## config.mk

```make
export PLATFORM = ihp-sg13g2
export DESIGN_NAME = led_multi_blink
export DESIGN_NICKNAME = d
export VERILOG_FILES = /design/src/rtl/led_multi_blink.sv
export SDC_FILE = /design/constraint.sdc
export NUM_CORES = 1
export LEC_CHECK = 0
export BUFFER_PORTS_ARGS = -buffer_cell sg13g2_buf_4
export CAP_MARGIN = 15
export CORE_MARGIN = 22
export CORE_UTILIZATION = 64
export DETAILED_ROUTE_END_ITERATION = 12
export GPL_ROUTABILITY_DRIVEN = 0
export MAX_ROUTING_LAYER = Metal4
export PLACE_DENSITY = 0.83
export SYNTH_ARGS = -nofsm -noshare
export SYNTH_HDL_FRONTEND = slang
export SYNTH_SLANG_ARGS = --single-unit
```

## constraint.sdc

```tcl
create_clock -name sys_clk -period 2.5 [get_ports sys_clk]
set_input_delay 0.375 -clock sys_clk [delete_from_list [all_inputs] [get_ports sys_clk]]
set_output_delay 0.375 -clock sys_clk [all_outputs]
set_load 0.03 [all_outputs]
```

## src/rtl/led_multi_blink.sv

```systemverilog
`default_nettype none
// ============================================================================
//  Module   : led_multi_blink
//  Purpose  : Multi-channel, run-time programmable LED timer. Each channel
//             owns a free-running counter that wraps at its own terminal
//             count and drives one LED in one of four modes (off, on,
//             50% blink, one-cycle strobe). A per-channel terminal flag is
//             exported as a timebase tick for neighbouring logic.
//
//  Ports    :
//    sys_clk    in   1        system clock
//    sys_rst_n  in   1        asynchronous active-low reset
//    en         in   1        global run enable, 0 freezes every channel
//    cfg_wr     in   1        single-cycle config write strobe
//    cfg_ch     in   CH_W     channel addressed by the write
//    cfg_mode   in   2        0 off, 1 on, 2 blink, 3 strobe
//    cfg_max    in   CNT_W    new terminal count for the addressed channel
//    led_out    out  CH_NUM   registered LED drive, bit i = channel i
//    cnt_flag   out  CH_NUM   registered, bit i high while cnt[i] == max[i]
//
//  Revision : 1.0  initial release
// ============================================================================

module led_multi_blink #(
   parameter int unsigned CH_NUM   = 4,
   parameter int unsigned CH_W     = 2,
   parameter int unsigned CNT_W    = 25,
   parameter int unsigned DEF_MAX  = 24,
   parameter logic [1:0]  DEF_MODE = 2'd2
) (
   input  logic              sys_clk,
   input  logic              sys_rst_n,
   input  logic              en,
   input  logic              cfg_wr,
   input  logic [CH_W-1:0]   cfg_ch,
   input  logic [1:0]        cfg_mode,
   input  logic [CNT_W-1:0]  cfg_max,
   output logic [CH_NUM-1:0] led_out,
   output logic [CH_NUM-1:0] cnt_flag
);

   // ------------------------------------------------------------------------
   // Mode encoding and reset values
   // ------------------------------------------------------------------------
   localparam logic [1:0]       c_MODE_OFF    = 2'd0;
   localparam logic [1:0]       c_MODE_ON     = 2'd1;
   localparam logic [1:0]       c_MODE_BLINK  = 2'd2;
   localparam logic [1:0]       c_MODE_STROBE = 2'd3;

   localparam logic [CNT_W-1:0] c_DEF_MAX     = CNT_W'(DEF_MAX);
   localparam logic             c_DEF_FLAG    = (DEF_MAX == 0);
   localparam logic [CNT_W-1:0] c_CNT_ONE     = CNT_W'(1);

   // ------------------------------------------------------------------------
   // Per-channel timer
   // ------------------------------------------------------------------------
   for (genvar i = 0; i < CH_NUM; i++) begin : g_ch

      logic [CNT_W-1:0] r_cnt;
      logic [CNT_W-1:0] r_max;
      logic [1:0]       r_mode;
      logic             r_led;
      logic             r_flag;

      logic             w_wr_hit;
      logic             w_term;
      logic [CNT_W-1:0] w_cnt_nxt;

      // Addresses at or above CH_NUM never match any generated index, so
      // such writes fall through without touching any channel.
      assign w_wr_hit  = cfg_wr && (cfg_ch == CH_W'(i));

      // The flag register always equals (cnt == max), so it doubles as the
      // terminal-count detect and saves a second comparator per channel.
      assign w_term    = r_flag;

      // cnt <= max always holds, so the increment cannot wrap.
      assign w_cnt_nxt = w_term ? '0 : (r_cnt + c_CNT_ONE);

      always_ff @(posedge sys_clk or negedge sys_rst_n) begin
         if (!sys_rst_n) begin
            r_cnt  <= '0;
            r_max  <= c_DEF_MAX;
            r_mode <= DEF_MODE;
            r_led  <= 1'b0;
            r_flag <= c_DEF_FLAG;
         end else if (w_wr_hit) begin
            // A write restarts the channel and wins over a coincident
            // terminal count, so no toggle/strobe happens on this edge.
            r_cnt  <= '0;
            r_max  <= cfg_max;
            r_mode <= cfg_mode;
            r_led  <= (cfg_mode == c_MODE_ON);
            r_flag <= (cfg_max == '0);
         end else if (en) begin
            r_cnt  <= w_cnt_nxt;
            // Look-ahead on the next count keeps the flag registered yet
            // exactly aligned with the cycle in which cnt == max.
            r_flag <= (w_cnt_nxt == r_max);
            case (r_mode)
               c_MODE_OFF:    r_led <= 1'b0;
               c_MODE_ON:     r_led <= 1'b1;
               c_MODE_BLINK:  r_led <= r_led ^ w_term;
               c_MODE_STROBE: r_led <= w_term;
               default:       r_led <= 1'b0;
            endcase
         end
      end

      assign led_out[i]  = r_led;
      assign cnt_flag[i] = r_flag;

   end : g_ch

endmodule : led_multi_blink

`default_nettype wire

```

==> out/metrics.yaml, run 1 <==
route.detailed.drc: 0
run_status: "finished clean"
tns_ns: 0
max_freq_ghz: 0.478
cts_tree: "done"
clkTransAtPathRegs_ns: 0.03
drive_above_1_share_pct: 4.65
avgRoutedWirePerCell_um: 30.0
worst_ep_required_time_ns: 2.68
synth_cell_types: 33
cp.arrival_ns: 2.27
die_w_um: 254
via_per_inst: 7.36
worst_pin_slew_ns: 0.448
final_core_utilization_pct: 65.5
yosysWarningCount: 1
antennaDiodeCount: 0
clock_sinks: 216
period_needed_ns: 2.09
syn_area_per_cell_sq_um: 14.4
cts_root_buf: "buf_8"
yosys-top-cells-area: "dfrbpq_1 38%, o21ai_1 6.8%, mux2_1 6.7%"
p_leak_nw: 1100
hold_class: "input port to flop"
drt_iter0_drc: 1253
num_tap_cells: 0
grtUsageTotal_pct: 15.9
synth_area_sq_um: 28200
cts_setup_buffers: 0
initial_core_util_pct: 64.6
overflow: 0
rsz0062_at_grt: "no"
syn-num-nets: 1996
hold_buffers: 0
drv_fanout: 0
hpwl_um: 43500
cts_buffers: 32
synthCells: 1963
regToRegSetupSlack_ns: 0.41
synth.most_common_cell: "nor2_1"
clockBufferDepth: 3
dpl_worst_slack_ns: 0.473
finClkSkew_ns: 0.00805
seq_area_frac_synth_pct: 37.6
drv_slew: 0
pin_count: 41
fin_crit_sh_pct: 83.7
synth_top_area_share_pct: 37.6
rows: 55
clock_latency_ns: 0.31
cts_resized: 0
ant_nets: 0
cap_viol_max_count: 0
core-area_sq_um: 43600
yosys.area.top_type: "dfrbpq_1"
endpoint_kind: "flop"
critPathKind: "flop to flop"
p_per_area_nw_per_um2: 328
hold_violations: 0
power.total_mw: 9.36
fin_area_sq_um: 28600
place_area_sq_um: 27200
maxSlewHeadroom_pct: 82.1
h-tree-depth: 2
grt_pass1_wl_um: 89700
firstDrtPassIters: 5
crit_fanout: 7
syn_to_final_growth_pct: 1.35
io_buffers: 40
finalWirelength_um: 57300
peakVddDrop_uv: 4710
grt_max_degree: 9
vias: 14100
die_y_um: 254
antenna_found_initial: 0
worstSetupStartpointType: "flop"
setup_viol: 0
setup_ws_ns: 0.407
yosys-top-cells-count: "249 x nor2_1, 223 x buf_1, 216 x dfrbpq_1, 210 x o21ai_1, 104 x mux2_1"
synth-seq-cells: 216
nNetsFinal: 1946
grt_pass1_vias: 13300
dieArea_sq_um: 64400
synthFlopType: "dfrbpq_1"
## where the power goes
group	total, mW	internal (mW)	switching, mW
Sequential	5.43	5.14	0.283
Combinational	1.17	0.539	0.633
Clock	2.76	1.76	0.995
Total	9.36	7.44	1.91
## state kept, by name, indices dropped and copies added, names as in the netlist
name,cells
g_ch.r_cnt,100
g_ch.r_flag,4
g_ch.r_led,4
g_ch.r_max,100
g_ch.r_mode,8
## layout by cell type (no fill, tap or decap)
cell	n
a21o_1	18
or3_1	20
and2_1	28
and4_1	27
nor3_2	5
and3_1	20
buf_16	28
buf_4	40
inv_1	59
buf_8	5
nor4_2	6
xor2_1	29
o21ai_1	210
nand4_1	55
or4_1	13
nor4_1	40
dfrbpq_1	216
a221oi_1	13
or2_1	13
nand3_1	43
nor2_1	249
nand2_1	95
xnor2_1	64
nor3_1	46
nand3b_1	21
nor2b_1	44
mux2_1	104
buf_2	3
nand2b_1	32
a22oi_1	85
buf_1	187
a21oi_1	92
and2_2	2
## logic make-up (layout without fill, tap and decap cells)
| family | count (synthesis) | after routing | synth area share [%] |
|---|---|---|---|
| AO/OA/AOI/OAI | 418 | 418 | 14.5 |
| multiplexers | 104 | 104 | 6.70 |
| buffers and inverters | 373 | 322 | 11.7 |
| flip-flops | 216 | 216 | 37.6 |
| XOR/XNOR | 93 | 93 | 4.79 |
| AND/OR/NAND/NOR | 759 | 759 | 24.8 |
## cell type report
class | instances | area [sq um]
Fill cell | 2168 | 15000
Inverter | 59 | 321
Sequential cell | 216 | 10600
Clock buffer | 33 | 1390
Timing Repair Buffer | 230 | 1970
Multi-Input combinational cell | 1374 | 14300
## critical path, stage by stage (launching register included)
cell and delay, ns:
dfrbpq_1 0.23, and4_1 0.20, nand4_1 0.32, buf_1 0.23, nor4_1 0.32, mux2_1 0.24
xor2_1 0.10, a21oi_1 0.08, nand4_1 0.13, o21ai_1 0.11
## stage by stage
step                      hold WS [ns]  cells
after global placement           0.285   1879
final                            0.263   1912
after global routing             0.239   1912
after CTS                        0.240   1912
after floorplan                  0.272   1963
after detailed placement         0.292   1879
## worst paths after layout
kind	depth (start not counted)	from	endpoint
setup / recovery	9	g_ch[3].r_cnt[2]	g_ch[3].r_flag
hold / removal	2	cfg_mode[1]	g_ch[1].r_mode[1]
setup reg to reg	9	g_ch[3].r_cnt[2]	g_ch[3].r_flag
hold reg to reg	2	g_ch[3].r_mode[1]	g_ch[3].r_mode[1]
max in group asynchronous	4	sys_rst_n	g_ch[3].r_led
min in group asynchronous	2	sys_rst_n	g_ch[0].r_max[5]
## per-layer routing
layer	global-route usage (%)	wire, um	up-vias
Metal2	29.5	28700	6661
Metal1	-	-	6761
Metal4	0.513	3820	0
Metal5	-	0	-
Metal3	17.2	24700	653
Note: power is estimated with default switching activity, not from simulation.
==> run 2: changes to the inputs <==
--- a/config.mk
+++ b/config.mk
@@ -8,11 +8,11 @@
 export BUFFER_PORTS_ARGS = -buffer_cell sg13g2_buf_4
 export CAP_MARGIN = 15
 export CORE_MARGIN = 22
-export CORE_UTILIZATION = 64
+export CORE_UTILIZATION = 57
 export DETAILED_ROUTE_END_ITERATION = 12
 export GPL_ROUTABILITY_DRIVEN = 0
 export MAX_ROUTING_LAYER = Metal4
-export PLACE_DENSITY = 0.83
+export PLACE_DENSITY = 0.78
 export SYNTH_ARGS = -nofsm -noshare
 export SYNTH_HDL_FRONTEND = slang
 export SYNTH_SLANG_ARGS = --single-unit
==> constraint.sdc (replaced) <==
create_clock -name sys_clk -period 1.8 [get_ports sys_clk]
set_input_delay 0.27 -clock sys_clk [delete_from_list [all_inputs] [get_ports sys_clk]]
set_output_delay 0.27 -clock sys_clk [all_outputs]
set_load 0.03 [all_outputs]
==> run 2 against run 1 <==
Die area up 10%. Non-clock buffer count rose by 131. Sequential cell count did not move. Largest power group unchanged. First-iteration DRC count is 31% lower.
==> out/metrics.yaml, run 2 (same netlist as run 1, synthesis figures left out) <==
worst_pin_slew_ns: 0.423  # -0.0257 ns
clock_sinks: 216  # unchanged
regToRegSetupSlack_ns: 0.06  # -0.35 ns
hold_buffers: 0  # unchanged
hpwl_um: 45000  # +3.6%
critPathKind: "flop to flop"
grt_pass1_vias: 13500  # +1.9%
layout_commonest_cell: "buf_1"
max_freq_ghz: 0.575  # +20%
initial_core_util_pct: 57.8  # -6.8 points
pin_count: 41  # unchanged
rows: 58  # +5.5%
reg2reg_from: "g_ch[0].r_cnt[10]"
cts_tree: "done"
maxSlewHeadroom_pct: 83.1  # +1.0 points
antennaDiodeCount: 0  # unchanged
h-tree-depth: 2  # unchanged
dpl_worst_slack_ns: 0.0119  # -0.461 ns
num_tap_cells: 0  # unchanged
instances_no_fill: 2043  # +6.9%
timing.rr.end: "g_ch[0].r_flag"
drv_fanout: 0  # unchanged
dp_cells: 1974  # +5.1%
crit_start: "g_ch[0].r_cnt[10]"
p_per_area_nw_per_um2: 438  # +34%
peakVddDrop_uv: 9560  # +100%
core-area_sq_um: 48700  # +12%
avgRoutedWirePerCell_um: 29.1  # -2.9%
reg2regPathDepth: 12  # +3
p_leak_nw: 1350  # +22%
tns_ns: 0  # unchanged
hold_violations: 0  # unchanged
io_buffers: 40  # unchanged
clockBufferDepth: 3  # unchanged
fillers: 2529  # +17%
cts_root_buf: "buf_8"
die_w_um: 266  # +4.9%
hold_class: "input port to flop"
finClkSkew_ns: 0.00782  # -0.000229 ns
route.detailed.drc: 0  # unchanged
crit_fanout: 6  # -1
clkTransAtPathRegs_ns: 0.03  # about the same
antenna_found_initial: 0  # unchanged
grt_pass1_wl_um: 91600  # +2.1%
via_per_inst: 6.99  # -5.1%
nNetsFinal: 2077  # +6.7%
worstSetupStartpointType: "flop"
rsz0062_at_grt: "yes"
grt_max_degree: 9  # unchanged
fin_crit_sh_pct: 96.6  # +13 points
regArea_sq_um: 10600  # +0.15%
cap_viol_max_count: 0  # unchanged
dieArea_sq_um: 70900  # +10%
firstDrtPassIters: 7  # +2
final_cell_mix: "270 x buf_1, 248 x nor2_1, 210 x o21ai_1"
drt_iter0_drc: 870  # -31%
worst_ep_required_time_ns: 1.98  # -0.70 ns
die_y_um: 266  # +4.9%
finalWirelength_um: 59400  # +3.7%
vias: 14300  # +1.4%
drv_slew: 0  # unchanged
drive_above_1_share_pct: 8.27  # +3.6 points
overflow: 0  # unchanged
endpoint_kind: "flop"
reg_top3: "g_ch.r_cnt x100, g_ch.r_max x100, g_ch.r_mode x8"
period_needed_ns: 1.74  # -0.355 ns
ant_nets: 0  # unchanged
syn_to_final_growth_pct: 5.92
grtUsageTotal_pct: 14.9  # -0.97 points
critPathCapture: "g_ch[0].r_flag"
cts_buffers: 32  # unchanged
setup_ws_ns: 0.0616  # -0.345 ns
cp.arrival_ns: 1.92  # -0.35 ns
setup_viol: 0  # unchanged
clock_latency_ns: 0.31  # about the same
hold_ws_ns: 0.136  # -0.127 ns
run_status: "finished clean"
multi_input_area_sq_um: 14500  # +1.1%
run 2: final cells by class:
cell class | count | area share (%)
Sequential cell | 216 | 35.5
Clock buffer | 33 | 4.65
Timing Repair Buffer | 361 | 10.3
Multi-Input combinational cell | 1374 | 48.5
Inverter | 59 | 1.08
run 2: how the worst min path moves through the flow:
stage / from / endpoint / slack [ns] / cells past startpoint
3_3_place_gp: g_ch[3].r_mode[1] / g_ch[3].r_mode[1] / 0.29 / 2
2_1_floorplan: g_ch[3].r_max[3] / g_ch[3].r_max[3] / 0.27 / 2
5_1_grt: cfg_mode[1] / g_ch[1].r_mode[1] / 0.11 / 2
3_5_place_dp: g_ch[1].r_mode[1] / g_ch[1].r_mode[1] / 0.29 / 2
6_report: cfg_mode[1] / g_ch[2].r_mode[1] / 0.14 / 2
4_1_cts: cfg_mode[1] / g_ch[1].r_mode[1] / 0.12 / 2
run 2: report_power, final:
group | total (mW) | switching [mW] | internal, mW
Clock | 3.88 | 1.43 | 2.45
Sequential | 7.52 | 0.375 | 7.15
Combinational | 1.68 | 0.910 | 0.769
Total | 13.1 | 2.71 | 10.4
run 2: critical path, stage by stage, from the launching register on:
cell and delay (ns):
dfrbpq_2 0.21, and4_1 0.21, buf_1 0.09, buf_1 0.06, nand4_1 0.14, buf_2 0.14
buf_1 0.09, o21ai_1 0.10, a21oi_1 0.09, xnor2_1 0.08, nand3b_1 0.09, or4_1 0.21
o21ai_1 0.09
run 2: per-stage QoR:
| stage | utilization [%] | area (sq um) | power, mW |
|---|---|---|---|
| CTS | 60.2 | 29300 | 13.0 |
| floorplan | - | 28200 | 8.74 |
| global route | 61.3 | 29900 | 13.4 |
| finish | 61.3 | 29900 | 13.1 |
| detailed placement | 57.4 | 27900 | 9.19 |
| global placement | 57.4 | 27900 | 9.11 |
run 2: what timing repair did:
action | in CTS | in global routing
gates cloned | 0 | 0
endpoints found under the setup margin | 1 | 6
setup buffers | 0 | 36
gates resized for setup | 1 | 48
pin swaps | 0 | 41
run 2: routing by layer:
layer | wire [um] | share of wire, % | vias up | track usage (%)
Metal5 | 0 | 0 | - | -
Metal4 | 3720 | 6.3 | 0 | 0.532
Metal3 | 25100 | 42 | 578 | 16.1
Metal2 | 30600 | 51 | 6671 | 27.8
Metal1 | - | - | 7028 | -
==> run 3: changes to the inputs <==
--- a/config.mk
+++ b/config.mk
@@ -11,6 +11,7 @@
 export CORE_UTILIZATION = 57
 export DETAILED_ROUTE_END_ITERATION = 12
 export GPL_ROUTABILITY_DRIVEN = 0
+export GPL_TIMING_DRIVEN = 0
 export MAX_ROUTING_LAYER = Metal4
 export PLACE_DENSITY = 0.78
 export SYNTH_ARGS = -nofsm -noshare
==> run 3 against run 2 <==
The run now ends with negative setup slack unresolved. Worst hold slack improved by 0.081 ns. Critical path depth unchanged. Utilization is 4.4 points higher. Register-to-register slack got worse by 0.25 ns. Global-route usage up 2.9 points. Critical endpoint is now g_ch[3].r_flag.
==> out/metrics.yaml, run 3 (same netlist as run 1, synthesis figures left out) <==
run_status: "finished, violations left"
violations: "negative setup slack"
cp.arrival_ns: 2.16  # +0.24 ns
dieArea_sq_um: 70900  # unchanged
reg_top3: "g_ch.r_cnt x100, g_ch.r_max x100, g_ch.r_mode x8"
ant_nets: 0  # unchanged
drv_slew: 0  # unchanged
antenna_found_initial: 0  # unchanged
cts_tree: "done"
route.detailed.drc: 0  # unchanged
finalWirelength_um: 70600  # +19%
clkTransAtPathRegs_ns: 0.03  # about the same
drt_iter0_drc: 1393  # +60%
cp_slowest_cell: "mux2_1"
grtUsageTotal_pct: 17.8  # +2.9 points
fin_crit_sh_pct: 110  # +14 points
hold_ws_ns: 0.217  # +0.0809 ns
rows: 58  # unchanged
drv_fanout: 0  # unchanged
setup_ws_ns: -0.184  # -0.246 ns
multi_input_area_sq_um: 14600  # +0.58%
max_freq_ghz: 0.504  # -12%
finClkSkew_ns: 0.0127  # +0.00490 ns
via_per_inst: 7.06  # +1.1%
period_needed_ns: 1.98  # +0.246 ns
layout_commonest_cell: "buf_1"
hold_violations: 0  # unchanged
critPathKind: "flop to flop"
antennaDiodeCount: 0  # unchanged
core-area_sq_um: 48700  # unchanged
cts_buffers: 32  # unchanged
crit_fanout: 4  # -2
worst_pin_slew_ns: 0.383  # -0.0398 ns
vias: 15700  # +9.7%
die_y_um: 266  # unchanged
path_buf_inv: 4  # unchanged
initial_core_util_pct: 57.8  # unchanged
peakVddDrop_uv: 6600  # -31%
worstSetupStartpointType: "flop"
cts_root_buf: "buf_8"
h-tree-depth: 2  # unchanged
syn_to_final_growth_pct: 13.5
p_leak_nw: 1250  # -7.1%
crit_chain: "buf_8 > and4_2 > nand4_1 > buf_4 > buf_8 > buf_16 > nor3_2 > xor2_1 > mux2_1 > nor4_2 > nand4_1 > o21ai_1"
maxSlewHeadroom_pct: 84.7  # +1.6 points
hpwl_um: 52600  # +17%
hold_buffers: 0  # unchanged
setup_viol: 3  # +3
grt_pass1_vias: 14700  # +8.2%
cap_viol_max_count: 0  # unchanged
path_delay_family: "simple AND/OR/NAND/NOR gates"
num_tap_cells: 0  # unchanged
firstDrtPassIters: 5  # -2
pin_count: 41  # unchanged
clock_sinks: 216  # unchanged
endpoint_kind: "flop"
cp_slowest_stage_delay_ns: 0.21  # about the same
grt_max_degree: 9  # unchanged
nNetsFinal: 2251  # +8.4%
fillers: 2442  # -3.4%
overflow: 0  # unchanged
worst_ep_required_time_ns: 1.97  # about the same
final_cell_mix: "369 x buf_1, 245 x nor2_1, 210 x o21ai_1"
hold_class: "input port to flop"
rsz0062_at_grt: "yes"
clock_latency_ns: 0.32  # about the same
die_w_um: 266  # unchanged
p_per_area_nw_per_um2: 419  # -4.3%
avgRoutedWirePerCell_um: 31.8  # +9.4%
drive_above_1_share_pct: 12.1  # +3.8 points
grt_pass1_wl_um: 106000  # +16%
regArea_sq_um: 10600  # +0.10%
power.total_mw: 13.4  # +2.5%
io_buffers: 11  # -73%
dpl_worst_slack_ns: -0.780  # -0.792 ns
clockBufferDepth: 3  # unchanged
-- run 3: cell count changes in the layout (fill, tap and decap cells not counted), sizes merged --
cell  change
buf     +174
-- run 3: where the power goes --
part           total [mW]  switching, mW  internal [mW]
Sequential           7.41          0.263           7.15
Combinational        2.09           1.15          0.938
Clock                3.91           1.45           2.45
-- run 3: per-stage QoR --
step                      util [%]  cells  TNS, ns  instance area, sq um
after floorplan                  -   1963        0                 28200
after global placement        58.2   1974   -30.44                 28300
after detailed placement      60.4   2127   -22.79                 29500
after CTS                     64.8   2188   -0.319                 31600
after global routing          65.7   2217   -0.719                 32000
final                         65.7   2217   -0.274                 32000
-- run 3: repair_timing --
action	4_1_cts	5_1_grt
pin swaps	53	69
endpoints found under the setup margin	83	81
gates cloned	0	0
setup buffers	47	48
resized for setup	131	73
-- run 3: per-layer routing --
metal	global-route usage, %	routed length [um]	up-vias
Metal5	-	0	-
Metal4	1.61	7100	0
Metal2	32.6	34200	7280
Metal3	18.9	29300	975
Metal1	-	-	7402
-- run 3: path summary, 6_finish.rpt --
kind                                   startpoint                 to  slack, ns  cells past startpoint
worst max-delay path             g_ch[3].r_cnt[0]     g_ch[3].r_flag      -0.18                     12
worst min-delay path                  cfg_mode[1]  g_ch[2].r_mode[1]       0.22                      2
worst max register to register   g_ch[3].r_cnt[0]     g_ch[3].r_flag      -0.18                     12
worst min register to register  g_ch[2].r_mode[1]  g_ch[2].r_mode[1]       0.31                      2
max in group asynchronous               sys_rst_n  g_ch[1].r_max[20]       0.66                      5
min in group asynchronous               sys_rst_n   g_ch[2].r_max[8]       0.50                      3
-- run 3: area by class of cell --
type / count / area share (%)
multi-input combinational: 1374 / 45.5
sequential: 216 / 33.2
timing repair buffer: 257 / 8.04
buffer: 278 / 7.95
clock buffer: 33 / 4.34
inverter: 59 / 1.02
